===== config.mk =====
export PLATFORM = asap7
export DESIGN_NAME = fcml_duty_frame_decoder
export DESIGN_NICKNAME = d
export VERILOG_FILES = /design/src/rtl/fcml_spi_pkg.sv /design/src/rtl/frame_xor_checksum.sv /design/src/rtl/fcml_duty_frame_decoder.sv
export SDC_FILE = /design/constraint.sdc
export NUM_CORES = 1
export LEC_CHECK = 0
export BUFFER_PORTS_ARGS = -buffer_cell BUFx2_ASAP7_75t_R
export CELL_PAD_IN_SITES_DETAIL_PLACEMENT = 0
export CELL_PAD_IN_SITES_GLOBAL_PLACEMENT = 2
export CORE_ASPECT_RATIO = 0.75
export CORE_UTILIZATION = 42
export CORNER = BC
export CTS_CLUSTER_SIZE = 40
export DETAILED_ROUTE_END_ITERATION = 12
export GPL_ROUTABILITY_DRIVEN = 0
export PLACE_DENSITY_LB_ADDON = 0.1
export SETUP_SLACK_MARGIN = 20.0
export SLEW_MARGIN = 20
export SYNTH_ARGS = -nofsm -noshare
export SYNTH_HDL_FRONTEND = slang
export SYNTH_SLANG_ARGS = --single-unit

===== constraint.sdc =====
# times in ps, capacitances in fF
create_clock -name clk -period 960 [get_ports clk]
set_input_delay 192 -clock clk [delete_from_list [all_inputs] [get_ports clk]]
set_output_delay 192 -clock clk [all_outputs]
set_load 2 [all_outputs]

===== src/rtl/fcml_spi_pkg.sv =====
// Shared definitions for the FCML SPI duty-frame path.
// Holds the 48-bit frame layout, the decoder FSM state type and the frame
// checksum helper shared with the future TX/telemetry frame builder.
package fcml_spi_pkg;

   localparam int FRAME_W  = 48;

   localparam int SYNC_HI  = 47;
   localparam int SYNC_LO  = 44;
   localparam int DUTYA_HI = 43;
   localparam int DUTYA_LO = 32;
   localparam int DUTYB_HI = 31;
   localparam int DUTYB_LO = 20;
   localparam int DUTYC_HI = 19;
   localparam int DUTYC_LO = 8;
   localparam int CKS_HI   = 7;
   localparam int CKS_LO   = 0;

   typedef enum logic [1:0] {
      ST_IDLE   = 2'd0,
      ST_CHECK  = 2'd1,
      ST_APPLY  = 2'd2,
      ST_REJECT = 2'd3
   } fsm_state_t;

   // XOR of the five payload bytes above the checksum byte.
   function automatic logic [7:0] frame_cks_calc(input logic [FRAME_W-1:0] frame);
      return frame[47:40] ^ frame[39:32] ^ frame[31:24] ^ frame[23:16] ^ frame[15:8];
   endfunction

endpackage


===== src/rtl/frame_xor_checksum.sv =====
// Combinational checksum checker for a 48-bit SPI frame.
// cks_match is high when the low byte equals the XOR of the upper five bytes.
module frame_xor_checksum
   import fcml_spi_pkg::*;
(
   input  logic [FRAME_W-1:0] frame,
   output logic               cks_match
);

   // Compare the received checksum byte against the recomputed one.
   always_comb begin
      cks_match = (frame[CKS_HI:CKS_LO] == frame_cks_calc(frame));
   end

endmodule


===== src/rtl/fcml_duty_frame_decoder.sv =====
// FCML duty frame decoder: validates 48-bit SPI frames and drives three
// clamped phase duty commands, a bad-frame counter and a link status flag.
// Optional link watchdog enabled by defining FCML_DUTY_WATCHDOG_EN; without it
// link_ok latches high on the first applied frame and duties are only forced
// to SAFE_DUTY by reset.
module fcml_duty_frame_decoder
   import fcml_spi_pkg::*;
#(
   parameter int               DUTY_W     = 12,
   parameter logic [DUTY_W-1:0] MAX_DUTY  = 12'hF00,
   parameter logic [DUTY_W-1:0] SAFE_DUTY = 12'h000,
   parameter logic [3:0]       SYNC_NIB   = 4'hA,
   parameter int               WDT_CYCLES = 1_000_000
)
(
   input  logic               clk,
   input  logic               rst,
   input  logic               spi_cs,
   input  logic [FRAME_W-1:0] spi_rdata,
   output logic [DUTY_W-1:0]  duty_a,
   output logic [DUTY_W-1:0]  duty_b,
   output logic [DUTY_W-1:0]  duty_c,
   output logic               duty_update,
   output logic               clamp_flag,
   output logic [7:0]         err_count,
   output logic               link_ok
);

   logic               cs_sync1_r;
   logic               cs_sync2_r;
   logic               cs_prev_r;
   logic               edge_s;
   logic [FRAME_W-1:0] frame_r;
   fsm_state_t         state_r;
   fsm_state_t         state_next_s;
   logic               latch_s;
   logic               apply_s;
   logic               reject_s;
   logic               cks_ok_s;
   logic               sync_ok_s;
   logic [DUTY_W-1:0]  duty_a_fld_s;
   logic [DUTY_W-1:0]  duty_b_fld_s;
   logic [DUTY_W-1:0]  duty_c_fld_s;
   logic [DUTY_W-1:0]  duty_a_clamp_s;
   logic [DUTY_W-1:0]  duty_b_clamp_s;
   logic [DUTY_W-1:0]  duty_c_clamp_s;
   logic               clamp_any_s;

   frame_xor_checksum u_cks (
      .frame     (frame_r),
      .cks_match (cks_ok_s)
   );

   // Bring the raw chip select into clk; flops idle high like the CS pin.
   always_ff @(posedge clk or posedge rst) begin
      if (rst) begin
         cs_sync1_r <= 1'b1;
         cs_sync2_r <= 1'b1;
         cs_prev_r  <= 1'b1;
      end else begin
         cs_sync1_r <= spi_cs;
         cs_sync2_r <= cs_sync1_r;
         cs_prev_r  <= cs_sync2_r;
      end
   end

   // End-of-transaction marker: synchronized CS just went high.
   always_comb begin
      edge_s = cs_sync2_r & ~cs_prev_r;
   end

   // FSM state register and frame capture at end of transaction.
   always_ff @(posedge clk or posedge rst) begin
      if (rst) begin
         state_r <= ST_IDLE;
         frame_r <= {FRAME_W{1'b0}};
      end else begin
         state_r <= state_next_s;
         if (latch_s) begin
            frame_r <= spi_rdata;
         end
      end
   end

   // Next-state logic; apply/reject strobes fire on leaving CHECK so the
   // output registers update on the second edge after the CS edge.
   always_comb begin
      state_next_s = state_r;
      latch_s      = 1'b0;
      apply_s      = 1'b0;
      reject_s     = 1'b0;
      case (state_r)
         ST_IDLE: begin
            if (edge_s) begin
               latch_s      = 1'b1;
               state_next_s = ST_CHECK;
            end else begin
               state_next_s = ST_IDLE;
            end
         end
         ST_CHECK: begin
            if (cks_ok_s && sync_ok_s) begin
               apply_s      = 1'b1;
               state_next_s = ST_APPLY;
            end else begin
               reject_s     = 1'b1;
               state_next_s = ST_REJECT;
            end
         end
         ST_APPLY:  state_next_s = ST_IDLE;
         ST_REJECT: state_next_s = ST_IDLE;
         default:   state_next_s = ST_IDLE;
      endcase
   end

   // Field extraction, sync check and per-phase clamping of the latched frame.
   always_comb begin
      sync_ok_s      = (frame_r[SYNC_HI:SYNC_LO] == SYNC_NIB);
      duty_a_fld_s   = frame_r[DUTYA_HI:DUTYA_LO];
      duty_b_fld_s   = frame_r[DUTYB_HI:DUTYB_LO];
      duty_c_fld_s   = frame_r[DUTYC_HI:DUTYC_LO];
      duty_a_clamp_s = (duty_a_fld_s > MAX_DUTY) ? MAX_DUTY : duty_a_fld_s;
      duty_b_clamp_s = (duty_b_fld_s > MAX_DUTY) ? MAX_DUTY : duty_b_fld_s;
      duty_c_clamp_s = (duty_c_fld_s > MAX_DUTY) ? MAX_DUTY : duty_c_fld_s;
      clamp_any_s    = (duty_a_fld_s > MAX_DUTY) | (duty_b_fld_s > MAX_DUTY) |
                       (duty_c_fld_s > MAX_DUTY);
   end

`ifdef FCML_DUTY_WATCHDOG_EN
   localparam int WDT_W = $clog2(WDT_CYCLES + 1);

   logic [WDT_W-1:0] wdt_cnt_r;
   logic [WDT_W-1:0] wdt_next_s;
   logic             wdt_expire_s;

   // Watchdog next count; a concurrent apply always beats expiry.
   always_comb begin
      if (apply_s) begin
         wdt_next_s = WDT_W'(WDT_CYCLES);
      end else if (wdt_cnt_r != {WDT_W{1'b0}}) begin
         wdt_next_s = wdt_cnt_r - {{(WDT_W-1){1'b0}}, 1'b1};
      end else begin
         wdt_next_s = wdt_cnt_r;
      end
      wdt_expire_s = (wdt_next_s == {WDT_W{1'b0}}) && !apply_s;
   end

   // Watchdog down-counter, holds at zero once expired.
   always_ff @(posedge clk or posedge rst) begin
      if (rst) begin
         wdt_cnt_r <= WDT_W'(WDT_CYCLES);
      end else begin
         wdt_cnt_r <= wdt_next_s;
      end
   end
`endif

   // Registered outputs: apply new duties, force safe duty on link loss,
   // count rejected frames with saturation.
   always_ff @(posedge clk or posedge rst) begin
      if (rst) begin
         duty_a      <= SAFE_DUTY;
         duty_b      <= SAFE_DUTY;
         duty_c      <= SAFE_DUTY;
         duty_update <= 1'b0;
         clamp_flag  <= 1'b0;
         err_count   <= 8'd0;
         link_ok     <= 1'b0;
      end else begin
         duty_update <= apply_s;
         if (apply_s) begin
            duty_a     <= duty_a_clamp_s;
            duty_b     <= duty_b_clamp_s;
            duty_c     <= duty_c_clamp_s;
            clamp_flag <= clamp_any_s;
            link_ok    <= 1'b1;
         end
`ifdef FCML_DUTY_WATCHDOG_EN
         else if (wdt_expire_s) begin
            duty_a  <= SAFE_DUTY;
            duty_b  <= SAFE_DUTY;
            duty_c  <= SAFE_DUTY;
            link_ok <= 1'b0;
         end
`endif
         if (reject_s && (err_count != 8'hFF)) begin
            err_count <= err_count + 8'd1;
         end
      end
   end

endmodule


===== asap7_excerpts/config.mk =====
# From asap7/config.mk (excerpt)
# A value set with ?= is a default, which the design's own settings replace.
export DONT_USE_CELLS          = *x1p*_ASAP7* *xp*_ASAP7*
export DONT_USE_CELLS          += SDF* ICG*
export IO_PLACER_H             ?= M4
export IO_PLACER_V             ?= M5
export PLACE_DENSITY ?= 0.60
export MIN_ROUTING_LAYER       ?= M2
export MIN_CLK_ROUTING_LAYER   ?= M4
export MAX_ROUTING_LAYER       ?= M7

===== asap7_excerpts/tech.lef =====
# From asap7/lef/asap7_tech_1x_201209.lef (excerpt)
LAYER M2
  TYPE ROUTING ;
  DIRECTION HORIZONTAL ;
  WIDTH 0.018 ;
  PITCH 0.045 0.036 ;
END M2
LAYER M3
  TYPE ROUTING ;
  DIRECTION VERTICAL ;
  PITCH 0.036 ;
  WIDTH 0.018 ;
END M3
LAYER M4
  TYPE ROUTING ;
  DIRECTION HORIZONTAL ;
  PITCH 0.048 ;
  WIDTH 0.024 ;
END M4
LAYER M5
  TYPE ROUTING ;
  DIRECTION VERTICAL ;
  PITCH 0.048 ;
  WIDTH 0.024 ;
END M5
LAYER M6
  TYPE ROUTING ;
  DIRECTION HORIZONTAL ;
  PITCH 0.064 ;
  WIDTH 0.032 ;
END M6
LAYER M7
  TYPE ROUTING ;
  DIRECTION VERTICAL ;
  PITCH 0.064 ;
  WIDTH 0.032 ;
  TYPE ROUTING ;
  DIRECTION VERTICAL ;
END M7
# From asap7/lef/asap7sc7p5t_28_R_1x_220121a.lef (excerpt)
SITE asap7sc7p5t
  CLASS CORE ;
  SIZE 0.054 BY 0.270 ;
END asap7sc7p5t

===== asap7_excerpts/setRC.tcl =====
# From asap7/setRC.tcl (excerpt)
# kohm/um and fF/um, for estimates until the routed wires are extracted.
set_layer_rc -layer M2 -resistance 4.62311E-02 -capacitance 1.84542E-01
set_layer_rc -layer M3 -resistance 3.63251E-02 -capacitance 1.53955E-01
set_layer_rc -layer M4 -resistance 2.03083E-02 -capacitance 1.89434E-01
set_layer_rc -layer M5 -resistance 1.93005E-02 -capacitance 1.71593E-01
set_layer_rc -layer M6 -resistance 1.18619E-02 -capacitance 1.76146E-01
set_layer_rc -layer M7 -resistance 1.25311E-02 -capacitance 1.47030E-01
set_wire_rc -signal -resistance 3.23151E-02 -capacitance 1.73323E-01
set_wire_rc -clock -resistance 5.13971E-02 -capacitance 1.44549E-01

===== asap7_excerpts/cells.lib =====
/* Parts of the Liberty data used for synthesis and timing (excerpt, values as in the source). It
   holds, for a selection of cell families, the type with the most instances after synthesis (run
   1). Some cells of the worst setup path after layout (run 1) are included. Some of that path's
   arcs have their delay table, in full. Of an arc's conditions, only those that set its delay on
   the path are kept. Further tables are examples, with their first few index points only. Units and
   nominal conditions, the same in each file, are given once. Other cells, attributes and tables are
   omitted. */
/* asap7/lib/NLDM/asap7sc7p5t_INVBUF_RVT_FF_nldm_220122.lib.gz */
library (asap7sc7p5t_INVBUF_RVT_FF_nldm_211120) {
  delay_model : table_lookup;
  capacitive_load_unit (1,ff);
  leakage_power_unit : "1pW";
  time_unit : "1ps";
  voltage_unit : "1V";
  nom_temperature : 0;
  nom_voltage : 0.77;
  operating_conditions (PVT_0P77V_0C) {
    process : 1;
    temperature : 0;
    voltage : 0.77;
  }
  cell (INVx1_ASAP7_75t_R) {
    area : 0.04374;
    leakage_power () {
      value : 32.6162;
    }
    pin (Y) {
      direction : output;
      function : "!A";
    }
    pin (A) {
      direction : input;
      capacitance : 0.683716;
    }
  }
}
/* asap7/lib/NLDM/asap7sc7p5t_OA_RVT_FF_nldm_211120.lib.gz */
library (asap7sc7p5t_OA_RVT_FF_nldm_211120) {
  lu_table_template (delay_template_7x7_x1) {
    variable_1 : input_net_transition;
    variable_2 : total_output_net_capacitance;
  }
  power_lut_template (power_template_7x7_x1) {
    variable_1 : input_transition_time;
    variable_2 : total_output_net_capacitance;
  }
  cell (OA21x2_ASAP7_75t_R) {
    area : 0.10206;
    leakage_power () {
      value : 118.393;
    }
    pin (Y) {
      direction : output;
      function : "(A1 * B) + (A2 * B)";
      internal_power () {
        related_pin : "B";
        when : "(!A1 * A2)";
        rise_power (power_template_7x7_x1) {
          index_1 ("5, 10, 20");
          index_2 ("1.44, 2.88");
          values ( \
            "0.2211, 0.231332", \
            "0.215092, 0.224645", \
            "0.210249, 0.217085" \
          );
        }
      }
    }
    pin (A1) {
      direction : input;
      capacitance : 0.618357;
    }
    pin (A2) {
      direction : input;
      capacitance : 0.64849;
    }
    pin (B) {
      direction : input;
      capacitance : 0.636321;
    }
  }
  cell (OA222x2_ASAP7_75t_R) {
    area : 0.17496;
    pin (Y) {
      direction : output;
      function : "(A1 * B1 * C1) + (A1 * B1 * C2) + (A1 * B2 * C1) + (A1 * B2 * C2) + (A2 * B1 * C1) + (A2 * B1 * C2) + (A2 * B2 * C1) + (A2 * B2 * C2)";
      timing () {
        related_pin : "C2";
        timing_sense : positive_unate;
        timing_type : combinational;
        when : "(A1 * A2 * B1 * B2 * !C1)";
        cell_fall (delay_template_7x7_x1) {
          index_1 ("5, 10, 20, 40, 80, 160, 320");
          index_2 ("1.44, 2.88, 5.76, 11.52, 23.04, 46.08, 92.16");
          values ( \
            "23.0028, 25.7002, 30.0745, 37.5521, 51.3467, 78.2649, 131.813", \
            "24.1468, 26.8424, 31.222, 38.7216, 52.5254, 79.4334, 132.979", \
            "26.5733, 29.2877, 33.5836, 41.0892, 54.9125, 81.7976, 135.343", \
            "30.8853, 33.638, 37.9744, 45.4878, 59.3028, 86.215, 139.756", \
            "37.5672, 40.3988, 44.9455, 52.5393, 66.4241, 93.3722, 146.878", \
            "47.6929, 50.7762, 55.5296, 63.3964, 77.4476, 104.386, 158.15", \
            "62.7906, 66.1488, 71.3322, 79.6643, 93.819, 120.803, 174.405" \
          );
        }
      }
    }
    pin (A1) {
      direction : input;
      capacitance : 0.652848;
    }
    pin (A2) {
      direction : input;
      capacitance : 0.609361;
    }
    pin (B1) {
      direction : input;
      capacitance : 0.608128;
    }
    pin (B2) {
      direction : input;
      capacitance : 0.56258;
    }
    pin (C1) {
      direction : input;
      capacitance : 0.611638;
    }
    pin (C2) {
      direction : input;
      capacitance : 0.578249;
    }
  }
}
/* asap7/lib/NLDM/asap7sc7p5t_SIMPLE_RVT_FF_nldm_211120.lib.gz */
library (asap7sc7p5t_SIMPLE_RVT_FF_nldm_250407) {
  lu_table_template (delay_template_7x7) {
    variable_1 : input_net_transition;
    variable_2 : total_output_net_capacitance;
  }
  cell (NAND2x1_ASAP7_75t_R) {
    area : 0.08748;
    cell_leakage_power : 73.0228;
    leakage_power () {
      value : 73.0228;
    }
    pin (Y) {
      direction : output;
      function : "(!A) + (!B)";
    }
    pin (A) {
      direction : input;
      capacitance : 1.07898;
    }
    pin (B) {
      direction : input;
      capacitance : 1.08055;
    }
  }
  cell (OR4x1_ASAP7_75t_R) {
    area : 0.10206;
    pin (Y) {
      direction : output;
      function : "(A) + (B) + (C) + (D)";
      timing () {
        related_pin : "D";
        timing_sense : positive_unate;
        timing_type : combinational;
        cell_rise (delay_template_7x7) {
          index_1 ("5, 10, 20, 40, 80, 160, 320");
          index_2 ("0.72, 1.44, 2.88, 5.76, 11.52, 23.04, 46.08");
          values ( \
            "11.205, 13.3716, 17.3711, 25.0677, 40.2471, 70.4625, 130.813", \
            "12.7624, 14.9229, 18.9127, 26.6215, 41.805, 72.0276, 132.378", \
            "15.2743, 17.4383, 21.4374, 29.1471, 44.3369, 74.5589, 134.913", \
            "18.5826, 20.7559, 24.7606, 32.5148, 47.7255, 77.966, 138.32", \
            "22.7014, 24.9318, 28.9348, 36.6287, 51.8867, 82.1973, 142.557", \
            "27.4306, 29.745, 33.8387, 41.4989, 56.7072, 87.0319, 147.457", \
            "31.9577, 34.7059, 39.0258, 46.7442, 61.9742, 92.276, 152.754" \
          );
        }
      }
    }
    pin (A) {
      direction : input;
      capacitance : 0.65693;
    }
    pin (B) {
      direction : input;
      capacitance : 0.613645;
    }
    pin (C) {
      direction : input;
      capacitance : 0.612334;
    }
    pin (D) {
      direction : input;
      capacitance : 0.630443;
    }
  }
}
/* asap7/lib/NLDM/asap7sc7p5t_SEQ_RVT_FF_nldm_220123.lib */
library (asap7sc7p5t_SEQ_RVT_FF_nldm_220123) {
  power_lut_template (passive_power_template_7x1) {
    variable_1 : input_transition_time;
  }
  cell (DFFASRHQNx1_ASAP7_75t_R) {
    area : 0.37908;
    leakage_power () {
      value : 190.671;
    }
    pin (QN) {
      direction : output;
      function : "IQN";
    }
    pin (CLK) {
      direction : input;
      capacitance : 0.503152;
      internal_power () {
        when : "(!D * !RESETN * !SETN * !QN)";
        rise_power (passive_power_template_7x1) {
          index_1 ("5, 10, 20");
          values ( \
            "0.3345, 0.32966, 0.324972" \
          );
        }
      }
    }
    pin (D) {
      direction : input;
      capacitance : 0.623429;
    }
    pin (RESETN) {
      direction : input;
      capacitance : 0.802909;
    }
    pin (SETN) {
      direction : input;
      capacitance : 1.16446;
    }
    ff (IQN,IQNN) {
      clear : "!SETN";
      clocked_on : "CLK";
      next_state : "!D";
      preset : "!RESETN";
    }
  }
}

; ---- Word-level counts from Yosys, hierarchy flattened
; Index checks and enable logic that the tools add are counted.
[totals]
regBits = 100
latch_bits = 0
ramBits = 0
rom_bits = 0
input_bits = 51
output_inout_bits = 47
memories = 0
[op_classes]
addsub = 1
multipliers = 0
div_mod_pow = 0
magnitude_cmp = 3
n_eq_ne = 6
n_shift = 0
n_mux = 12
bitwise_logic = 8
reduce_logical = 4
[op_table]
columns = op, count
row1 = $gt A12 B12 Y1 const B, 3
row2 = $mux W12, 3
row3 = $xor A8 B8 Y8, 4
row4 = $add A8 B1 Y8 const B, 1
row5 = $eq A8 B8 Y1, 1
row6 = $mux W1, 8
row7 = $ne A8 B8 Y1 const B, 1
row8 = $pmux W2 S3, 1
row9 = $eq A2 B2 Y1 const B, 2
row10 = $eq A4 B4 Y1 const B, 1
row11 = $eq A2 B1 Y1 const B, 1
row12 = $logic_and A1 B1 Y1, 2
row13 = $logic_not A2 Y1, 1
row14 = $or A1 B1 Y1, 2
row15 = $reduce_or A2 Y1, 1
row16 = $and A1 B1 Y1, 1
row17 = $not A1 Y1, 1

; ---- Longest topological paths before layout
; Gate-level depths: netlist (run 1).
[depth]
ltp_word = 9
mapped_depth = 9
ltp_nobuf = 7

; ---- Hierarchy
; Synthesis (run 1) repeated with hierarchy kept, for this count alone.
[hier_totals]
hier_cells = 462
area_unflattened_um2 = 72.463
[by_module_without_submodules]
columns = module, n_inst, cells_per_inst, area_per_inst_um2, seq_area_each_um2
row1 = fcml_duty_frame_decoder, 1, 420, 65.508, 37.908
row2 = frame_xor_checksum, 1, 42, 6.955, 0.000

; ---- Worst setup path before layout (run 1)
; No wires, ideal clock.
[synth_path]
path_type = register to output
from = register err_count[4]
to = output err_count[4]
t_arrival_ps = 62.8
required_time_ps = 768.0
path_slack_ps = 705.2
stages_incl_launch_ff = 2
cell_sequence = DFFASRHQNx1 INVx1
[synth_rtl]
columns = element, line_no
row1 = from (decl), fcml_duty_frame_decoder.sv:25  ; output logic [7:0] err_count,
row2 = from (signal assigned), fcml_duty_frame_decoder.sv:187  ; err_count <= err_count + 8'd1;
; No word-level cell between the ends.

; ---- Worst setup path in the final report (run 1)
[layout_path]
from = register frame_r[29]
to = register duty_b[2]
[layout_between]
elab_chain_len = 7
elab_cells_between_ends = 9
cone_classes = order compare: 1 / eq/ne: 1 / mux: 3 / bitwise: 3 / reduce/logical: 1
[layout_rtl]
columns = element, line_no
row1 = from (decl), fcml_duty_frame_decoder.sv:33  ; logic [FRAME_W-1:0] frame_r;
row2 = from (signal assigned), fcml_duty_frame_decoder.sv:76  ; frame_r <= {FRAME_W{1'b0}};
row3 = from (signal assigned), fcml_duty_frame_decoder.sv:80  ; frame_r <= spi_rdata;
row4 = $xor A8 B8 Y8 (3 in a row), fcml_spi_pkg.sv:28  ; return frame[47:40] ^ frame[39:32] ^ frame[31:24] ^ frame[23:16] ^ frame[15:8];
row5 = $eq A8 B8 Y1, frame_xor_checksum.sv:12  ; cks_match = (frame[CKS_HI:CKS_LO] == frame_cks_calc(frame));
row6 = $logic_and A1 B1 Y1, fcml_duty_frame_decoder.sv:102  ; if (cks_ok_s && sync_ok_s) begin
row7 = $mux W1, fcml_duty_frame_decoder.sv:102
row8 = $mux W1, fcml_duty_frame_decoder.sv:92  ; case (state_r)
row9 = to (signal assigned), fcml_duty_frame_decoder.sv:173  ; duty_b <= duty_b_clamp_s;
row10 = to (decl), fcml_duty_frame_decoder.sv:21  ; output logic [DUTY_W-1:0] duty_b,
; Several ways; a longest one is shown, not always the timed one.
; A chain may end at the register's enable or synchronous reset.

; ---- Cells and area after synthesis (run 1), for the excerpt's cell types
[synth_cells_by_type]
columns = cell, count, total_area_um2
row1 = DFFASRHQNx1, 100, 37.908
row2 = INVx1, 59, 2.581
row3 = NAND2x1, 52, 4.549
row4 = OA21x2, 48, 4.899
row5 = OR4x1, 4, 0.408
row6 = OA222x2, 2, 0.350
row7 = other types (21), 173, 20.164
row8 = all cells, 438, 70.859

; ---- Cell delays on the worst setup path of the routed design (run 1)
; With extracted wires. A load is pins plus wire; the timer also models wire resistance, so a delay can differ from the table's value at that load.
[layout_path_start]
path_type = register to register
launch_clock_arrival_ps = 48.5
[layout_arcs]
columns = cell, arc, edge_in_out, wire_delay_in_ps, input_transition_ps, load_fF, cell_delay_ps
row1 = DFFASRHQNx1, CLK->QN, rise->rise, 0.0, 20.4, 6.15, 61.0
row2 = XOR2x1, A->Y, rise->rise, 1.0, 47.3, 1.07, 21.7
row3 = XNOR2x2, B->Y, rise->fall, 0.1, 17.9, 2.23, 28.6
row4 = OA222x2, C2->Y, fall->fall, 0.2, 11.3, 1.42, 24.4
row5 = NAND3x1, B->Y, fall->rise, 0.1, 9.8, 1.55, 13.1
row6 = OR4x1, D->Y, rise->rise, 0.1, 19.7, 31.27, 93.7
row7 = INVx2, A->Y, rise->fall, 4.5, 198.8, 48.48, 109.8
row8 = OAI21x1, A2->Y, fall->rise, 16.1, 172.2, 0.83, 24.7
[layout_capture]
t_arrival_ps = 447.7
required_time_ps = 994.8
path_slack_ps = 547.1

==> results of run 1 <==
==> per-stage QoR <==
| step | worst slack, ps | utilization (%) | hold WS (ps) | cells | power [W] |
|---|---|---|---|---|---|
| final | 547 | 51.2 | 31.6 | 714 | 0.000705 |
| after global routing | 533 | 51.2 | 33.2 | 714 | 0.000731 |
| after CTS | 549 | 51.2 | 31.9 | 714 | 0.000709 |
| after detailed placement | 552 | 50.2 | 31.8 | 698 | 0.000622 |
| after global placement | 555 | 50.2 | 31.0 | 698 | 0.000621 |
| after floorplan | 504 | - | 30.8 | 537 | 0.000574 |
==> cells by family (layout without fill, tap and decap cells) <==
kind of cell	Yosys count	in the layout	synth area share (%)
simple gates	123	123	16.0
flops	100	100	53.5
compound gates	92	92	14.4
buf+inv	80	175	6.23
xor+xnor	42	42	9.81
other cells	1	100	0.0617
==> final cells by class <==
| cell class | count | area (µm²) | share of cell area (%) |
|---|---|---|---|
| repair buffers | 99 | 7.25 | 8.55 |
| well taps | 82 | 2.39 | 2.82 |
| inverters | 60 | 2.65 | 3.13 |
| tie cells | 100 | 4.37 | 5.16 |
| flip-flops and latches | 100 | 37.9 | 44.7 |
| clock inverters | 3 | 0.248 | 0.292 |
| multi-input cells | 257 | 28.5 | 33.6 |
| clock buffers | 13 | 1.41 | 1.67 |
==> layer usage <==
layer	GRT usage, %	vias to the layer above	wire [µm]
M1	-	1663	-
M2	20.0	2597	605
M3	13.3	237	623
M4	2.99	60	123
M5	2.80	0	61
M6	0	0	0
M7	0	-	0
==> worst max-delay path, delay by kind of cell (launching register included) <==
kind	cells	cell delay (ps)
simple gates	2	107
compound gates	2	49
xor+xnor	2	50
flops	1	61
buf+inv	1	110
==> synth_stat cells <==
master / count / area (µm²)
OR3x1: 29 / 2.54
AOI21x1: 15 / 1.75
AND3x1: 2 / 0.175
TIEHIx1: 1 / 0.0437
NOR3x1: 3 / 0.481
BUFx3: 2 / 0.175
XOR2x2: 5 / 0.802
OA222x2: 2 / 0.350
AOI22x1: 2 / 0.292
BUFx6f: 4 / 0.583
INVx1: 59 / 2.58
AND5x1: 4 / 0.467
BUFx2: 14 / 1.02
OR4x1: 4 / 0.408
OR2x2: 4 / 0.350
AND4x1: 7 / 0.714
XNOR2x2: 22 / 3.53
NAND2x1: 52 / 4.55
XNOR2x1: 12 / 2.10
XOR2x1: 3 / 0.525
NAND3x1: 1 / 0.160
AND2x2: 14 / 1.22
OAI21x1: 25 / 2.92
OA21x2: 48 / 4.90
NOR2x1: 3 / 0.262
DFFASRHQNx1: 100 / 37.9
INVx2: 1 / 0.0583
==> power groups by stage <==
stage / clock network, W / registers, W / logic, W
5_1_grt: 0.0000936 / 0.000285 / 0.000352
4_1_cts: 0.0000898 / 0.000281 / 0.000338
6_report: 0.0000878 / 0.000280 / 0.000337
2_1_floorplan: 0 / 0.000271 / 0.000303
3_5_place_dp: 0 / 0.000285 / 0.000337
3_3_place_gp: 0 / 0.000285 / 0.000336
==> flip-flops by register name (all words and copies together) (netlist names) <==
name,count
duty_c,12
cs_sync1_r,1
duty_update,1
frame_r,48
err_count,8
link_ok,1
cs_sync2_r,1
duty_b,12
state_r,2
clamp_flag,1
cs_prev_r,1
duty_a,12
==> final timing paths <==
kind,startpoint,endpoint,cells past startpoint
worst min register to register,cs_sync1_r,cs_sync2_r,1
worst max-delay path,frame_r[29],duty_b[2],7
min in group asynchronous,rst,err_count[2],2
worst min-delay path,cs_sync1_r,cs_sync2_r,1
max in group asynchronous,rst,duty_c[2],3
worst max register to register,frame_r[29],duty_b[2],7
==> flow_summary.yaml, run 1 <==
run:
  cap_violations: 0
outcome:
  status: "finished, final reports clean"
synthesis:
  netlist_area_um2: 70.9
  ys_warn_count: 1
  ys_seq_area_share_pct: 53.5
  syn_area_per_cell_um2: 0.162
  yosysUniqueCellTypes: 27
  syn_inst: 438
  synth-seq-cells: 100
finish:
  final_cell_area_um2: 84.7
  nets: 678
  mostFrequentLayoutCells: "DFFASRHQNx1, TIEHIx1, BUFx2"
  area_delta_synth_final_pct: 19.6
  fillerInstances: 948
  drive_above_1_share_pct: 33.7
  n_antenna_cell: 0
clock_network:
  clockBufferDepth: 2
  cts-htree-levels: 3
  postCtsHoldBufs: 0
  ctsResizeCount: 0
  cts_buffers: 9
  clk_pin_slew_ps: 21
  cts_tree: "built"
  clkLatencyLatePin_ps: 49
  root_buffer: "BUFx4"
  postCtsSetupRepairBufs: 0
  clkSinkCount: 100
setup_path:
  crit_chain: "XOR2x1 -> XNOR2x2 -> OA222x2 -> NAND3x1 -> OR4x1 -> INVx2 -> OAI21x1"
  reg2reg_setup_slack_ps: 547
  worstPathMaxFanout: 39
  arrival_ps: 448
  critPathMaxStageDelay_ps: 110
  crit_required_ps: 995
  crit_type: "reg2reg"
  slowest_stage: "INVx2"
  crit_path_end_kind: "flip-flop"
  critPathLaunchType: "flip-flop"
pwr:
  clockPowerShare_pct: 12.4
  switching_power_w: 0.000260
  p_int_w: 0.000445
  peakVddDrop_v: 0.00207
  powerDensity_mw_per_mm2: 8320
  p_leak_nw: 40.8
  combPwrFrac_pct: 47.9
  power.share.switching_pct: 36.9
  seq_power_share_pct: 39.7
timing:
  post-route-period-util_pct: 43.0
  hold_violations: 0
  worst_slew_pin_slew_ps: 202
  slew_violations: 0
  clock.fmax_ghz: 2.42
  fin_crit_ps: 413
  rsz0062_at_grt: "no"
  tns_ps: 0
  skew_ps: 3.36
  slew-limit-headroom_pct: 36.9
  setup-violations-final: 0
route:
  wire_per_inst_um: 1.98
  drc: 0
  drtAntennaViolNets: 0
  dr.first_iter.drc_count: 104
  drt-total-wl_mm: 1.41
  vias_per_cell: 6.38
  vias: 4557
  first_pass_iters: 3
place:
  dpl_cell_area_um2: 83.1
  hpwl_mm: 1.04
  port_buffers: 97
grt:
  grt_pass1_wl_mm: 2.21
  grt_start_max_net_pins: 67
  grt_pass1_vias: 4238
  grt-ovfl-total: 0
  gr-usage-all-layers_pct: 7.83
floorplan:
  die_w_um: 17.0
  dieArea_um2: 225
  rows: 41
  die_y_um: 13.2
  boundaryPins: 98
  start_util_pct: 42.8
  core_um2: 166
min_path:
  min_path_type: "reg2reg"
(Power assumes the default switching activity.)
==> run 2: changes to the inputs <==
- CORE_UTILIZATION: 42 -> 39
- clock period: 960 -> 400 ps (I/O delays scaled with it)
==> flow_summary.yaml, run 2 (synthesis gave the netlist of run 1 again) <==
outcome:
  status: "finished, final reports clean"
setup_path:
  path_depth: 8
  crit_required_ps: 436
  reg2reg_depth: 8
  arrival_ps: 328
  critPathMaxStageDelay_ps: 63
  critPathLaunchType: "flip-flop"
  crit_buf_inv: 1
  slowest_stage: "DFFASRHQNx1"
  crit_type: "reg2reg"
  crit_path_end_kind: "flip-flop"
  crit_chain: "XOR2x1 -> XNOR2x2 -> OA222x2 -> NAND3x1 -> OR4x1 -> BUFx3 -> OR3x1 -> OAI21x1"
  cp_top_family: "simple AND/OR/NAND/NOR gates"
  worstPathMaxFanout: 38
timing:
  setup-violations-final: 0
  tns_ps: 0
  final_critical_path_setup_slack_ps: 108
  clock.fmax_ghz: 3.42
  post-route-period-util_pct: 73.0
  rsz0062_at_grt: "no"
  slew_violations: 0
  worst_slew_pin_slew_ps: 154
  skew_ps: 3.88
  fin_crit_ps: 292
  hold_violations: 0
  slew-limit-headroom_pct: 51.8
clock_network:
  cts_buffers: 9
  root_buffer: "BUFx4"
  clkSinkCount: 100
  cts-htree-levels: 3
  postCtsSetupRepairBufs: 0
  clk_pin_slew_ps: 22
  ctsResizeCount: 0
  postCtsHoldBufs: 0
  cts_tree: "built"
  clockBufferDepth: 2
  clkLatencyLatePin_ps: 50
place:
  dp_cells: 704
  hpwl_mm: 1.08
  dpl_worst_slack_ps: 127
  port_buffers: 97
route:
  drt-total-wl_mm: 1.47
  wire_per_inst_um: 2.04
  routed-wl-m4_um: 116
  first_pass_iters: 4
  dr.first_iter.drc_count: 54
  drc: 0
  drtAntennaViolNets: 0
  vias: 4564
  drt-m2-wl_um: 651
  dr_wl_m3_um: 646
  vias_per_cell: 6.34
finish:
  nets: 682
  largest_reg_flops: 48
  area_delta_synth_final_pct: 20.6
  stdcell_count: 720
  n_antenna_cell: 0
  seq_area_um2: 37.9
  drive_above_1_share_pct: 34.1
  multi_input_area_um2: 28.5
  fillerInstances: 954
  mostFrequentLayoutCells: "DFFASRHQNx1, TIEHIx1, BUFx2"
  regMostFlops: "frame_r"
pwr:
  peakVddDrop_v: 0.00586
  p_leak_nw: 41.8
  powerDensity_mw_per_mm2: 20100
floorplan:
  start_util_pct: 40.3
  dieArea_um2: 240
  core_um2: 176
  die_w_um: 17.6
  rows: 42
  boundaryPins: 98
  die_y_um: 13.7
min_path:
  min_path_type: "in2reg"
  whs_path_depth: 1
grt:
  grt_start_max_net_pins: 46
  grt_pass1_vias: 4438
  grt-ovfl-total: 0
  gr-usage-all-layers_pct: 7.75
  grt_pass1_wl_mm: 2.30
run:
  cap_violations: 0
## run 2: where the power goes
group | internal [W] | switching (W) | total [W]
sequential | 0.000498 | 0.000173 | 0.000671
combinational | 0.000483 | 0.000331 | 0.000814
clock | 0.000108 | 0.000127 | 0.000235
total | 0.00109 | 0.000631 | 0.00172
## run 2: final cells by class
class / count / area share [%]
tie cells: 100 / 5.12
repair buffers: 103 / 9.02
flip-flops and latches: 100 / 44.3
well taps: 84 / 2.87
multi-input cells: 257 / 33.3
clock buffers: 14 / 2.00
clock inverters: 2 / 0.205
inverters: 60 / 3.10
## run 2: path summary, 6_finish.rpt
kind	startpoint	endpoint	slack [ps]
max	frame_r[29]	duty_a[5]	108
min	spi_cs	cs_sync1_r	26
max reg2reg	frame_r[29]	duty_a[5]	108
min reg2reg	cs_sync1_r	cs_sync2_r	32
max in group asynchronous	rst	frame_r[24]	254
min in group asynchronous	rst	err_count[2]	49
## run 2: metrics by stage
stage / hold slack (ps) / total power (W) / util (%) / instance area [µm²]
after floorplan: 30.8 / 0.00138 / - / 75.2
after global placement: 31.4 / 0.00150 / 47.6 / 83.6
after detailed placement: 31.3 / 0.00150 / 47.6 / 83.6
after CTS: 24.5 / 0.00173 / 48.6 / 85.5
after global routing: 22.2 / 0.00178 / 48.6 / 85.5
final: 26.1 / 0.00172 / 48.6 / 85.5
## run 2: routing by layer
metal | vias to the layer above | share of wire (%) | GRT usage, %
M1 | 1670 | - | -
M2 | 2599 | 44 | 19.2
M3 | 236 | 44 | 13.9
M4 | 59 | 7.9 | 2.79
M5 | 0 | 3.8 | 2.43
M6 | 0 | 0 | 0
M7 | - | 0 | 0
